`src/rtl/baccarat_pkg.sv`:
```
// Shared state encoding, card codes and card-to-point conversion for the baccarat deal controller.
// Latency: none (types and pure functions only); backpressure: not applicable.
package baccarat_pkg;

    typedef enum logic [3:0] {
        IDLE     = 4'd0,
        DEAL_P1  = 4'd1,
        DEAL_D1  = 4'd2,
        DEAL_P2  = 4'd3,
        DEAL_D2  = 4'd4,
        DECIDE   = 4'd5,
        DEAL_P3  = 4'd6,
        DECIDE_D = 4'd7,
        DEAL_D3  = 4'd8,
        RESULT   = 4'd9
    } state_e;

    localparam logic [3:0] CARD_BLANK = 4'd0;
    localparam logic [3:0] CARD_ACE   = 4'd1;
    localparam logic [3:0] CARD_TWO   = 4'd2;
    localparam logic [3:0] CARD_THREE = 4'd3;
    localparam logic [3:0] CARD_FOUR  = 4'd4;
    localparam logic [3:0] CARD_FIVE  = 4'd5;
    localparam logic [3:0] CARD_SIX   = 4'd6;
    localparam logic [3:0] CARD_SEVEN = 4'd7;
    localparam logic [3:0] CARD_EIGHT = 4'd8;
    localparam logic [3:0] CARD_NINE  = 4'd9;
    localparam logic [3:0] CARD_TEN   = 4'd10;
    localparam logic [3:0] CARD_JACK  = 4'd11;
    localparam logic [3:0] CARD_QUEEN = 4'd12;
    localparam logic [3:0] CARD_KING  = 4'd13;

    // Tens, faces, blank and the unused codes 14/15 all count as zero points.
    function automatic logic [3:0] card_value(input logic [3:0] code);
        if (code >= CARD_ACE && code <= CARD_NINE) begin
            return code;
        end
        return CARD_BLANK;
    endfunction

endpackage

```
`src/rtl/baccarat_deal_ctrl_if.sv`:
```
// Controller <-> card/score datapath signal bundle.
// Latency: none (wires only); backpressure: none, strobes are fire-and-forget.
interface baccarat_deal_ctrl_if;
    logic [3:0] pscore;
    logic [3:0] dscore;
    logic [3:0] pcard3;
    logic       load_pcard1;
    logic       load_pcard2;
    logic       load_pcard3;
    logic       load_dcard1;
    logic       load_dcard2;
    logic       load_dcard3;
    logic       player_win_light;
    logic       dealer_win_light;

    modport master (
        input  pscore, dscore, pcard3,
        output load_pcard1, load_pcard2, load_pcard3,
        output load_dcard1, load_dcard2, load_dcard3,
        output player_win_light, dealer_win_light
    );

    modport slave (
        output pscore, dscore, pcard3,
        input  load_pcard1, load_pcard2, load_pcard3,
        input  load_dcard1, load_dcard2, load_dcard3,
        input  player_win_light, dealer_win_light
    );
endinterface

```
`src/rtl/baccarat_deal_ctrl_bank_draw_rule.sv`:
```
// Banker third-card tableau: decides whether the banker draws given its score and the player's third-card points.
// Latency: combinational; backpressure: none.
module bank_draw_rule (
    input  logic [3:0] dscore,
    input  logic [3:0] pval,
    output logic       draw
);
    always_comb begin
        draw = 1'b0;
        case (dscore)
            4'd0, 4'd1, 4'd2: draw = 1'b1;
            4'd3:             draw = (pval != 4'd8);
            4'd4:             draw = (pval >= 4'd2) && (pval <= 4'd7);
            4'd5:             draw = (pval >= 4'd4) && (pval <= 4'd7);
            4'd6:             draw = (pval >= 4'd6) && (pval <= 4'd7);
            default:          draw = 1'b0;
        endcase
    end
endmodule

```
`src/rtl/baccarat_deal_ctrl.sv`:
```
// Moore FSM sequencing one baccarat round: card load strobes, third-card decisions, then win lights.
// Latency: result after 6-9 slow_clock edges from reset release; backpressure: none, RESULT holds until reset.
module baccarat_deal_ctrl
    import baccarat_pkg::*;
(
    input  logic                        slow_clock,
    input  logic                        reset,
    baccarat_deal_ctrl_if.master        bus
);
    state_e     state_q;
    state_e     state_d;
    logic [3:0] pval;
    logic       bank_draw;

    assign pval = card_value(bus.pcard3);

    bank_draw_rule u_bank_draw_rule (
        .dscore (bus.dscore),
        .pval   (pval),
        .draw   (bank_draw)
    );

    always_ff @(posedge slow_clock or posedge reset) begin
        if (reset) begin
            state_q <= IDLE;
        end else begin
            state_q <= state_d;
        end
    end

    always_comb begin
        state_d = state_q;
        case (state_q)
            IDLE:    state_d = DEAL_P1;
            DEAL_P1: state_d = DEAL_D1;
            DEAL_D1: state_d = DEAL_P2;
            DEAL_P2: state_d = DEAL_D2;
            DEAL_D2: state_d = DECIDE;
            DECIDE: begin
                // Naturals end the round; otherwise the player acts before the banker.
                if (bus.pscore >= 4'd8 || bus.dscore >= 4'd8) begin
                    state_d = RESULT;
                end else if (bus.pscore <= 4'd5) begin
                    state_d = DEAL_P3;
                end else if (bus.dscore <= 4'd5) begin
                    state_d = DEAL_D3;
                end else begin
                    state_d = RESULT;
                end
            end
            DEAL_P3:  state_d = DECIDE_D;
            DECIDE_D: state_d = bank_draw ? DEAL_D3 : RESULT;
            DEAL_D3:  state_d = RESULT;
            RESULT:   state_d = RESULT;
            default:  state_d = IDLE;
        endcase
    end

    always_comb begin
        bus.load_pcard1      = 1'b0;
        bus.load_dcard1      = 1'b0;
        bus.load_pcard2      = 1'b0;
        bus.load_dcard2      = 1'b0;
        bus.load_pcard3      = 1'b0;
        bus.load_dcard3      = 1'b0;
        bus.player_win_light = 1'b0;
        bus.dealer_win_light = 1'b0;
        case (state_q)
            DEAL_P1: bus.load_pcard1 = 1'b1;
            DEAL_D1: bus.load_dcard1 = 1'b1;
            DEAL_P2: bus.load_pcard2 = 1'b1;
            DEAL_D2: bus.load_dcard2 = 1'b1;
            DEAL_P3: bus.load_pcard3 = 1'b1;
            DEAL_D3: bus.load_dcard3 = 1'b1;
            RESULT: begin
                bus.player_win_light = (bus.pscore >= bus.dscore);
                bus.dealer_win_light = (bus.dscore >= bus.pscore);
            end
            default: ;
        endcase
    end
endmodule

```
`src/flat_wrapper.sv`:
```
// flat-port wrapper written by rule: the top's interface ports become plain ports
module baccarat_deal_ctrl_flat import baccarat_pkg::*;
  (slow_clock, reset, bus_pscore, bus_dscore, bus_pcard3, bus_load_pcard1, bus_load_pcard2, bus_load_pcard3, bus_load_dcard1, bus_load_dcard2, bus_load_dcard3, bus_player_win_light, bus_dealer_win_light);
  baccarat_deal_ctrl_if bus_i ();
  input  logic slow_clock;
  input  logic reset;
  input wire logic [$bits(bus_i.pscore)-1:0] bus_pscore;
  input wire logic [$bits(bus_i.dscore)-1:0] bus_dscore;
  input wire logic [$bits(bus_i.pcard3)-1:0] bus_pcard3;
  output wire logic [$bits(bus_i.load_pcard1)-1:0] bus_load_pcard1;
  output wire logic [$bits(bus_i.load_pcard2)-1:0] bus_load_pcard2;
  output wire logic [$bits(bus_i.load_pcard3)-1:0] bus_load_pcard3;
  output wire logic [$bits(bus_i.load_dcard1)-1:0] bus_load_dcard1;
  output wire logic [$bits(bus_i.load_dcard2)-1:0] bus_load_dcard2;
  output wire logic [$bits(bus_i.load_dcard3)-1:0] bus_load_dcard3;
  output wire logic [$bits(bus_i.player_win_light)-1:0] bus_player_win_light;
  output wire logic [$bits(bus_i.dealer_win_light)-1:0] bus_dealer_win_light;
  assign bus_i.pscore = bus_pscore;
  assign bus_i.dscore = bus_dscore;
  assign bus_i.pcard3 = bus_pcard3;
  assign bus_load_pcard1 = bus_i.load_pcard1;
  assign bus_load_pcard2 = bus_i.load_pcard2;
  assign bus_load_pcard3 = bus_i.load_pcard3;
  assign bus_load_dcard1 = bus_i.load_dcard1;
  assign bus_load_dcard2 = bus_i.load_dcard2;
  assign bus_load_dcard3 = bus_i.load_dcard3;
  assign bus_player_win_light = bus_i.player_win_light;
  assign bus_dealer_win_light = bus_i.dealer_win_light;
  baccarat_deal_ctrl u_core (.slow_clock(slow_clock), .reset(reset), .bus(bus_i));
endmodule
```
`config.mk`:
```
export PLATFORM = asap7
export DESIGN_NAME = baccarat_deal_ctrl_flat
export DESIGN_NICKNAME = d
export VERILOG_FILES = /design/src/rtl/baccarat_pkg.sv /design/src/rtl/baccarat_deal_ctrl_if.sv /design/src/rtl/baccarat_deal_ctrl_bank_draw_rule.sv /design/src/rtl/baccarat_deal_ctrl.sv /design/src/flat_wrapper.sv
export SDC_FILE = /design/constraint.sdc
export NUM_CORES = 1
export LEC_CHECK = 0
export ABC_AREA = 1
export BUFFER_PORTS_ARGS = -buffer_cell BUFx2_ASAP7_75t_R
export CAP_MARGIN = 20
export CORE_MARGIN = 1
export CORE_UTILIZATION = 45
export CORNER = BC
export CTS_CLUSTER_DIAMETER = 10
export CTS_CLUSTER_SIZE = 24
export DETAILED_ROUTE_END_ITERATION = 8
export GPL_ROUTABILITY_DRIVEN = 0
export PLACE_DENSITY = 0.79
export SKIP_LAST_GASP = 1
export SLEW_MARGIN = 20
export SYNTH_ARGS = -nofsm -noshare
export SYNTH_HDL_FRONTEND = slang
export SYNTH_SLANG_ARGS = --single-unit
```
`constraint.sdc`:
```
# times in ps, capacitances in fF
create_clock -name slow_clock -period 180 [get_ports slow_clock]
set_clock_uncertainty 15 [all_clocks]
set_input_delay 9 -clock slow_clock [delete_from_list [all_inputs] [get_ports slow_clock]]
set_output_delay 9 -clock slow_clock [all_outputs]
set_load 3 [all_outputs]
```
==> results.txt, run 1 <==
DIE AREA: 39.0 um2
FP Rows: 15
I/O pin total: 22
Multi-input logic area: 5.86 um2
Num CTS Buffers: 3
Hold crit path type: in2reg
M3 wire len: 77 um
Gr ovfl total: 0
Worst-Margin Slew: 38.6 ps
Gr busiest metal: M3
Synthesized area per cell: 0.114 um2
Routed wire length: 154 um
Clock sink count: 4
Average vias per placed instance: 5.23
Gr usage total: 5.44%
CP Class: reg2out
Max FO, Critical Path: 3
Period utilisation layout: 98.9%
Post-DRT Antenna Nets: 0
HPWL Detailed: 129 um
Number of flip-flops in the largest register: 4
Layout Nets: 127
Ys Warns: 1
Critical Path Source Type: flop
Worst skew pair latency: 25 ps
Power per cell area: 30100 nW/um2
Top cell type's share of synthesized area: 18.7%
Crit. End Element: output pin
TritonCTS clock tree: done
Initial Utilization: 47.5%
GR Util M4: 1.97%
Largest regs: u_core.state_q: 4 flops
Register bank with the most flops: u_core.state_q
Post-Syn Instances: 71
Wire length per cell: 1.09 um
Critical Path AT: 154 ps
RSZ-0062 raised after global routing: yes
M2 WL: 52 um
Drt drc: 0
Deepest level of the CTS H-tree: 1
Final Hold Viols: 0
Vias in the first global route: 729
Area leader, netlist: DFFASRHQNx1
Drt first pass iters: 1
Clk slew on worst S/H paths: 7 ps
Initial DRC Count: 0
Max Buffers Root-to-Sink: 2
Worst relative slew slack: 87.9%
Slew Limit Fails: 0
Yosys cell types: 22
Share of cells above drive strength 1: 61.3%
Routed wl M4: 9 um
Status: finished clean
First-pass GRT wire length: 263 um
Post-synthesis register bit count: 4
FILL cells: 99
Register area: 1.52 um2
Vias: 737
Final setup vio count: 0
Antenna Cells: 0
Tmin final: 178 ps
GRT M2 Usage: 10.2%
Number of max-cap violations: 0
Post-synthesis sequential area ratio: 18.7%
Core Util, Final: 71.3%
Post-synthesis cell area: 8.11 um2
Fin cells: 141
Syn-to-layout area delta: 50.0%
Crit path required time: 156 ps
Die X: 6.24 um
Chip Height: 6.24 um
Placed Cells: 126
Largest net degree at the start of global routing: 7
IO Port Bufs: 21
Clock root buffer: BUFx2
Top post-synthesis cells by area: DFFASRHQNx1 19%, NAND2x1 9.7%, NAND2x2 9.0%
M3 GRT Util: 11.5%
Core Footprint: 17.1 um2
Static Leak: 7.48 nW
Peak supply drop: 8.18 mV
Fmax: 5.62 GHz
==> cells in the final DEF (no fill, tap or decap), drive strengths merged, types with 2 or more instances in the layout <==
master,netlist,final
BUF,0,37
INV,15,15
NAND2,14,14
NOR2,10,10
AND2,7,7
OAI21,6,6
DFFASRHQN,4,4
TIEHI,1,4
AND4,3,3
AOI21,3,3
XOR2,2,2
==> area by class of cell <==
type | count | area share [%]
clock buffer | 3 | 1.80
inverter | 15 | 6.95
multi-input combinational | 51 | 48.2
sequential | 4 | 12.5
tap | 30 | 7.19
tie | 4 | 1.44
timing repair buffer | 34 | 21.9
==> power by group <==
group          internal (W)  switching (W)
Sequential        0.0000517      0.0000166
Clock             0.0000219      0.0000133
Combinational      0.000123       0.000139
==> final timing paths <==
path	start	endpoint	slack, ps	cells past startpoint
max in group asynchronous	reset	u_core.state_q[0]	135	5
worst min register to register	u_core.state_q[1]	u_core.state_q[0]	47	2
worst max register to register	u_core.state_q[0]	u_core.state_q[3]	16	5
worst max-delay path	u_core.state_q[3]	bus_player_win_light	2	6
worst min-delay path	bus_pscore[3]	u_core.state_q[0]	3	5
min in group asynchronous	reset	u_core.state_q[2]	3	5
==> stage by stage <==
stage | instance area, um2 | power, W | TNS (ps) | setup WS, ps | hold slack [ps]
2_1_floorplan | 8.24 | 0.000241 | 0 | 29.8 | -10.7
3_3_place_gp | 10.7 | 0.000285 | 0 | 16.6 | 3.34
3_5_place_dp | 10.7 | 0.000288 | 0 | 14.9 | 3.30
4_1_cts | 11.8 | 0.000349 | -6.05 | -6.05 | 1.91
5_1_grt | 12.2 | 0.000378 | -3.04 | -2.41 | 3.44
6_report | 12.2 | 0.000366 | 0 | 1.93 | 2.53
==> cell usage after synthesis <==
cell         instances
NOR2x1               7
AO21x2               1
OAI21x1              6
NAND2x1              9
AND4x2               3
INVx3                2
OAI22x1              1
INVx4                1
AOI21x1              3
AND2x2               6
OR4x1                1
NAND2x2              5
TIEHIx1              1
INVx2                6
NOR2x2               3
INVx1                6
DFFASRHQNx1          4
AND2x4               1
AO22x1               1
MAJx2                1
AND3x2               1
XOR2x1               2
==> repair_timing <==
action | 4_1_cts | 5_1_grt
endpoints found under the hold margin | 5 | 0
hold buffers | 6 | 0
pin swaps | 0 | 1
setup buffers | 4 | 3
gates resized for setup | 1 | 4
setup endpoints to repair | 5 | 6
==> layer usage <==
layer	vias up	part of all wire [%]
M1	294	-
M7	-	0
M2	390	34
M3	33	50
M6	0	0
M4	20	5.8
M5	0	9.7
==> logic make-up (layout without fill, tap and decap cells) <==
group	Yosys count	after routing	share of synthesized area, %
and+or+nand+nor	36	36	46.8
buffers and inverters	15	52	10.4
DFF	4	4	18.7
AOI/OAI and AO/OA	12	12	17.6
xor gates and xnor gates	2	2	4.32
other	1	4	0.540
adders and majority gates	1	1	1.62
==> critical path, cell delays in order, from the launching register on <==
cell and delay (ps):
DFFASRHQNx1 53, INVx2 12, AND3x4 22, NAND2x2 8, INVx2 6, AND2x4 13
BUFx3 14
Power figures use the tool's default switching activity.
==> run 2, diff against run 1 <==
Settings changed: CORE_UTILIZATION 45 to 49, PLACE_DENSITY 0.79 to 0.85.
==> run 2 against run 1 <==
Effect of this change: register-to-register slack improved by 2 ps; highest routed layer unchanged; critical path type unchanged; largest cell class unchanged; total power fell by 5.2%; clock power fell by 2%.
==> results.txt, run 2 (synthesized netlist as in run 1, its figures left out) <==
Worst setup startpoint: u_core.state_q[3] (unchanged)
Core Util, Final: 77.5% (was 71.3%)
RSZ-0062 raised after global routing: yes (unchanged)
M3 GRT Util: 13.1% (was 11.5%)
Final setup vio count: 0 (unchanged)
Gr usage total: 6.21% (was 5.44%)
GR Util M4: 2.03% (was 1.97%)
Static Leak: 7.09 nW (was 7.48 nW)
Routed wl M4: 10 um (was 9 um)
Worst skew pair latency: 25 ps (about the same)
Vias: 683 (was 737)
Worst-Margin Slew: 28.0 ps (was 38.6 ps)
Reg2Reg Capture Point: u_core.state_q[2] (was u_core.state_q[3])
Period utilisation layout: 99.3% (was 98.9%)
IO Port Bufs: 21 (unchanged)
Critical Path AT: 155 ps (was 154 ps)
Non-Filler Cell Area, Final: 11.7 um2 (was 12.2 um2)
Power per cell area: 29600 nW/um2 (was 30100 nW/um2)
Number of flip-flops in the largest register: 4 (unchanged)
Gr busiest metal: M3 (unchanged)
First-pass GRT wire length: 283 um (was 263 um)
I/O pin total: 22 (unchanged)
TritonCTS clock tree: done (unchanged)
Fmax: 5.59 GHz (was 5.62 GHz)
Worst Setup EP: bus_load_dcard2 (was bus_player_win_light)
Worst relative slew slack: 91.3% (was 87.9%)
Core Footprint: 15.1 um2 (was 17.1 um2)
Max Buffers Root-to-Sink: 2 (unchanged)
Vias in the first global route: 760 (was 729)
Critical Path Source Type: flop (unchanged)
FP Rows: 14 (was 15)
DIE AREA: 36.8 um2 (was 39.0 um2)
Most common cell after layout, fill and taps aside: BUFx2 (unchanged)
Chip Height: 6.07 um (was 6.24 um)
Post-DRT Antenna Nets: 0 (unchanged)
Status: finished clean (unchanged)
Register bank with the most flops: u_core.state_q (unchanged)
M3 wire len: 78 um (was 77 um)
Peak supply drop: 10.0 mV (was 8.18 mV)
Routed wire length: 156 um (was 154 um)
Final Hold Viols: 0 (unchanged)
HPWL Detailed: 126 um (was 129 um)
Clock sink count: 4 (unchanged)
Initial DRC Count: 1 (was 0)
TNS Setup: 0 ps (unchanged)
R2R Setup Slk: 18 ps (was 16 ps)
Layout Nets: 124 (was 127)
Average vias per placed instance: 5.02 (was 5.23)
R2r startpoint: u_core.state_q[3] (was u_core.state_q[0])
Deepest level of the CTS H-tree: 1 (unchanged)
Placed Cells: 123 (was 126)
Number of max-cap violations: 0 (unchanged)
Hold crit path type: in2reg (unchanged)
Clock root buffer: BUFx2 (unchanged)
Largest regs: u_core.state_q: 4 flops (unchanged)
Crit. End Element: output pin (unchanged)
CP Class: reg2out (unchanged)
Antenna Cells: 0 (unchanged)
Num CTS Buffers: 3 (unchanged)
Max FO, Critical Path: 3 (unchanged)
Largest net degree at the start of global routing: 7 (unchanged)
Tmin final: 179 ps (was 178 ps)
Wire length per cell: 1.15 um (was 1.09 um)
Fin cells: 136 (was 141)
R2r worst-path depth: 5 (unchanged)
Commonest non-fill, non-tap cells in the layout: 29 x BUFx2, 9 x NAND2x1, 7 x NOR2x1 (was 28 x BUFx2, 8 x NAND2x1, 8 x BUFx3, 7 x NOR2x1)
Drt drc: 0 (unchanged)
Crit path required time: 156 ps (about the same)
M2 WL: 50 um (was 52 um)
Pre-CTS setup slack: 14.2 ps (was 14.9 ps)
GRT M2 Usage: 10.8% (was 10.2%)
Share of cells above drive strength 1: 59.3% (was 61.3%)
Gr ovfl total: 0 (unchanged)
Clk slew on worst S/H paths: 7 ps (about the same)
Die X: 6.07 um (was 6.24 um)
Initial Utilization: 53.7% (was 47.5%)
Slew Limit Fails: 0 (unchanged)
Syn-to-layout area delta: 44.4% (was 50.0%)
Placed Area: 10.6 um2 (was 10.7 um2)
Drt first pass iters: 4 (was 1)
Setup WS post-layout: 1.18 ps (was 1.93 ps)
==> run 2: cell types whose count changed in the layout (fill, tap and decap cells not counted) <==
cell	before	now
BUFx6f	1	0
BUFx3	8	5
BUFx2	28	29
NAND2x1	8	9
NAND2x2	6	5
==> run 2: critical path: stages, from the launching register on <==
cell	delay, ps
DFFASRHQNx1	44
BUFx3	19
NAND2x2	12
NOR2x1	18
AND2x2	19
BUFx2	16
==> run 2: layer usage <==
| layer | vias to the layer above | part of all wire, % |
|---|---|---|
| M1 | 288 | - |
| M2 | 338 | 32 |
| M3 | 37 | 50 |
| M4 | 20 | 6.4 |
| M5 | 0 | 11 |
| M6 | 0 | 0 |
| M7 | - | 0 |
==> run 2: worst min-delay path by stage <==
stage	from	endpoint	slack, ps	cells after the start
2_1_floorplan	reset	u_core.state_q[0]	-11	1
3_3_place_gp	reset	u_core.state_q[2]	3	2
3_5_place_dp	reset	u_core.state_q[0]	4	2
4_1_cts	bus_dscore[2]	u_core.state_q[0]	0.2	5
5_1_grt	bus_dscore[2]	u_core.state_q[0]	2	5
6_report	bus_dscore[2]	u_core.state_q[0]	0.2	5
==> run 2: layout make-up <==
class | count | area, um2
tie cells | 4 | 0.175
inverters | 15 | 0.846
flip-flops and latches | 4 | 1.52
fillers | 86 | 3.40
repair buffers | 31 | 2.33
well taps | 28 | 0.816
clock buffers | 3 | 0.219
multi-input cells | 51 | 5.80
==> run 2: metrics by stage <==
step | hold WS [ps] | power [W]
final | 0.209 | 0.000347
after global placement | 3.36 | 0.000279
after CTS | 0.202 | 0.000343
after floorplan | -10.7 | 0.000241
after detailed placement | 3.53 | 0.000282
after global routing | 2.11 | 0.000361
==> run 2: power by group <==
part	switching [W]	internal, W	leakage (nW)	total, W
clock	0.0000127	0.0000219	0.130	0.0000346
combinational	0.000138	0.000110	6.52	0.000248
sequential	0.0000123	0.0000517	0.447	0.0000640
total	0.000163	0.000184	7.09	0.000347
==> run 2: timing repair <==
action,CTS,global route
setup buffers,5,0
gates resized for setup,0,1
setup endpoints to repair,5,4
hold buffers,5,0
hold endpoints to repair,5,0
==> run 3, diff against run 2 <==
Settings changed: ABC_AREA 1 to not set, CORE_AREA set to 1 1 5.1 5.3, CORE_MARGIN 1 to not set, CORE_UTILIZATION 49 to not set, DIE_AREA set to 0 0 6.1 6.3, PLACE_DENSITY 0.85 to 0.75.
==> run 3 against run 2 <==
Effect of this change: total power is 1.6% lower; via count is 10% lower; global-route usage is 1.7 points lower; core utilization is 16 points lower; synthesized cell count is 18% lower; cell count is 8.8% lower; worst hold slack better by 2.8 ps; fmax is 4.3% higher; clock power is 1% higher; largest cell class unchanged; highest routed layer unchanged.
==> results.txt, run 3 <==
R2r worst-path depth: 5 (unchanged)
Placed Cells: 115 (was 123)
Critical Path AT: 147 ps (was 155 ps)
Worst relative slew slack: 83.2% (was 91.3%)
Fin cells: 124 (was 136)
Antenna Cells: 0 (unchanged)
Drt drc: 0 (unchanged)
FILL cells: 111 (was 86)
Wire length per cell: 1.10 um (was 1.15 um)
Num CTS Buffers: 3 (unchanged)
Area leader, netlist: DFFASRHQNx1 (unchanged)
Deepest level of the CTS H-tree: 1 (unchanged)
Max FO, Critical Path: 5 (was 3)
First-pass GRT wire length: 226 um (was 283 um)
Chip Height: 6.30 um (was 6.07 um)
Post-synthesis sequential area ratio: 23.0% (was 18.7%)
Crit. End Element: output pin (unchanged)
Gr ovfl total: 0 (unchanged)
Period utilisation layout: 95.2% (was 99.3%)
P_sw: 0.000142 W (was 0.000163 W)
Reg2Reg Capture Point: u_core.state_q[0] (was u_core.state_q[2])
Post-synth top cells: 9 x INVx1, 7 x AND3x1, 6 x NAND2x1, 5 x AND2x2 (was 9 x NAND2x1, 7 x NOR2x1)
Largest net degree at the start of global routing: 8 (was 7)
Clk slew on worst S/H paths: 8 ps (was 7 ps)
HPWL Detailed: 113 um (was 126 um)
Gr usage total: 4.50% (was 6.21%)
Initial DRC Count: 8 (was 1)
Number of max-cap violations: 0 (unchanged)
Post-synthesis register bit count: 4 (unchanged)
TNS Setup: 0 ps (unchanged)
Tmin final: 171 ps (was 179 ps)
Clock sink count: 4 (unchanged)
Final Hold Viols: 0 (unchanged)
Drt first pass iters: 3 (was 4)
Most common cell after layout, fill and taps aside: BUFx2 (unchanged)
Post-synthesis cell area: 6.61 um2 (was 8.11 um2)
Critical Path Source Type: flop (unchanged)
TritonCTS clock tree: done (unchanged)
Hold crit path type: in2async (was in2reg)
Status: finished clean (unchanged)
Peak supply drop: 9.65 mV (was 10.0 mV)
Vias in the first global route: 599 (was 760)
Largest regs: u_core.state_q: 4 flops (unchanged)
Top cell type's share of synthesized area: 23.0% (was 18.7%)
Final setup vio count: 0 (unchanged)
Initial Utilization: 40.3% (was 53.7%)
Crit path required time: 156 ps (about the same)
Routed wire length: 137 um (was 156 um)
Layout Nets: 110 (was 124)
Commonest non-fill, non-tap cells in the layout: 27 x BUFx2, 9 x INVx1, 7 x AND3x1, 6 x NAND2x1, 6 x BUFx3 (was 29 x BUFx2, 9 x NAND2x1, 7 x NOR2x1)
Comb power frac: 67.3% (was 71.6%)
Post-DRT Antenna Nets: 0 (unchanged)
FP Rows: 15 (was 14)
Ys flop type: DFFASRHQNx1 (unchanged)
Yosys cell types: 19 (was 22)
Flop pwr share: 22.4% (was 18.5%)
Share of cells above drive strength 1: 50.0% (was 59.3%)
Clock root buffer: BUFx2 (unchanged)
R2R Setup Slk: 23 ps (was 18 ps)
Max Buffers Root-to-Sink: 2 (unchanged)
Number of flip-flops in the largest register: 4 (unchanged)
Post-CTS Resized: 0 (unchanged)
Static Leak: 5.78 nW (was 7.09 nW)
IO Port Bufs: 21 (unchanged)
Worst setup startpoint: u_core.state_q[1] (was u_core.state_q[3])
Register bank with the most flops: u_core.state_q (unchanged)
Worst-Margin Slew: 53.7 ps (was 28.0 ps)
Syn-to-layout area delta: 53.0% (was 44.4%)
Int Pwr: 0.000199 W (was 0.000184 W)
Setup WS post-layout: 8.56 ps (was 1.18 ps)
Ys Warns: 1 (unchanged)
RSZ-0062 raised after global routing: no (was yes)
Most frequent cell after synthesis: INVx1 (was NAND2x1)
Post-Syn Instances: 58 (was 71)
Fmax: 5.83 GHz (was 5.59 GHz)
Pre-CTS setup slack: 22.8 ps (was 14.2 ps)
Top post-synthesis cells by area: DFFASRHQNx1 23%, AND3x1 9.3%, MAJx2 7.9% (was DFFASRHQNx1 19%, NAND2x1 9.7%, NAND2x2 9.0%)
DIE AREA: 38.4 um2 (was 36.8 um2)
Synthesized area per cell: 0.114 um2 (about the same)
Switching part of the total power: 41.7% (was 47.0%)
Die X: 6.10 um (was 6.07 um)
Core Footprint: 16.4 um2 (was 15.1 um2)
Power per cell area: 33800 nW/um2 (was 29600 nW/um2)
Worst skew pair latency: 25 ps (about the same)
Slew Limit Fails: 0 (unchanged)
CP Class: reg2out (unchanged)
Worst Setup EP: bus_dealer_win_light (was bus_load_dcard2)
R2r startpoint: u_core.state_q[2] (was u_core.state_q[3])
Vias: 615 (was 683)
Synth async-reset ratio: 100% (unchanged)
Clock power share: 10.3% (was 10.0%)
Power Total: 0.000341 W (was 0.000347 W)
Average vias per placed instance: 4.96 (was 5.02)
I/O pin total: 22 (unchanged)
==> run 3: cell count changes in the layout (fill, tap and decap cells not counted), moves of 3 or more <==
cell,delta
NOR2x2,-3
NOR2x1,-5
AND3x1,+7
NAND2x1,-3
AND4x2,-3
NAND2x2,-5
AND4x1,+3
INVx1,+3
OAI21x1,-6
AO21x1,+4
MAJx2,+3
INVx2,-6
==> run 3: area by class of cell <==
class                   count  area, um2  area share (%)
multi-input cells          43       4.51            44.6
repair buffers             30       2.27            22.5
flip-flops and latches      4       1.52            15.0
well taps                  30      0.875            8.66
inverters                  10      0.539            5.34
clock buffers               3      0.219            2.16
tie cells                   4      0.175            1.73
==> run 3: power groups by stage <==
stage               logic, W  clock network (W)  registers (W)
finish              0.000230          0.0000351      0.0000765
global route        0.000240          0.0000365      0.0000770
CTS                 0.000223          0.0000351      0.0000792
detailed placement  0.000206                  0      0.0000828
global placement    0.000206                  0      0.0000824
floorplan           0.000145                  0      0.0000851
==> run 3: logic make-up after synthesis <==
group,after synthesis,synth area share (%)
AO/OA/AOI/OAI,11,20.1
XOR/XNOR,2,4.86
AND/OR/NAND/NOR,26,35.3
other,1,0.662
flip-flops,4,23.0
buffers and inverters,10,8.17
adder cells (fa/ha/maj),4,7.95
==> run 3: worst min-delay path by stage <==
| stage | start | to | slack [ps] | cells after the start |
|---|---|---|---|---|
| 2_1_floorplan | reset | u_core.state_q[0] | -11 | 1 |
| 3_3_place_gp | reset | u_core.state_q[2] | 3 | 2 |
| 3_5_place_dp | reset | u_core.state_q[2] | 3 | 2 |
| 4_1_cts | reset | u_core.state_q[2] | 3 | 5 |
| 5_1_grt | reset | u_core.state_q[2] | 5 | 5 |
| 6_report | reset | u_core.state_q[2] | 3 | 5 |
==> run 3: per-layer routing <==
| metal | track usage [%] | routed length [um] | vias up |
|---|---|---|---|
| M1 | - | - | 270 |
| M2 | 8.32 | 45 | 300 |
| M3 | 7.97 | 62 | 40 |
| M4 | 4.59 | 25 | 5 |
| M5 | 1.63 | 4 | 0 |
| M6 | 0 | 0 | 0 |
| M7 | 0 | 0 | - |
==> run 3: repair_timing <==
item	CTS	global route
hold buffers	3	0
endpoints found under the setup margin	2	1
setup buffers	2	1
hold endpoints to repair	4	0
==> run 3: metrics by stage <==
stage	hold WS [ps]	area (um2)	util, %
after floorplan	-10.7	6.74	-
after global placement	3.25	9.40	57.3
after detailed placement	3.23	9.40	57.3
after CTS	2.95	10.0	61.1
after global routing	5.40	10.1	61.6
final	3.03	10.1	61.6
==> run 3: worst max-delay path, stage by stage (launching register included) <==
cell         delay (ps)
DFFASRHQNx1          48
AND3x1               32
AND4x1               25
BUFx2                17
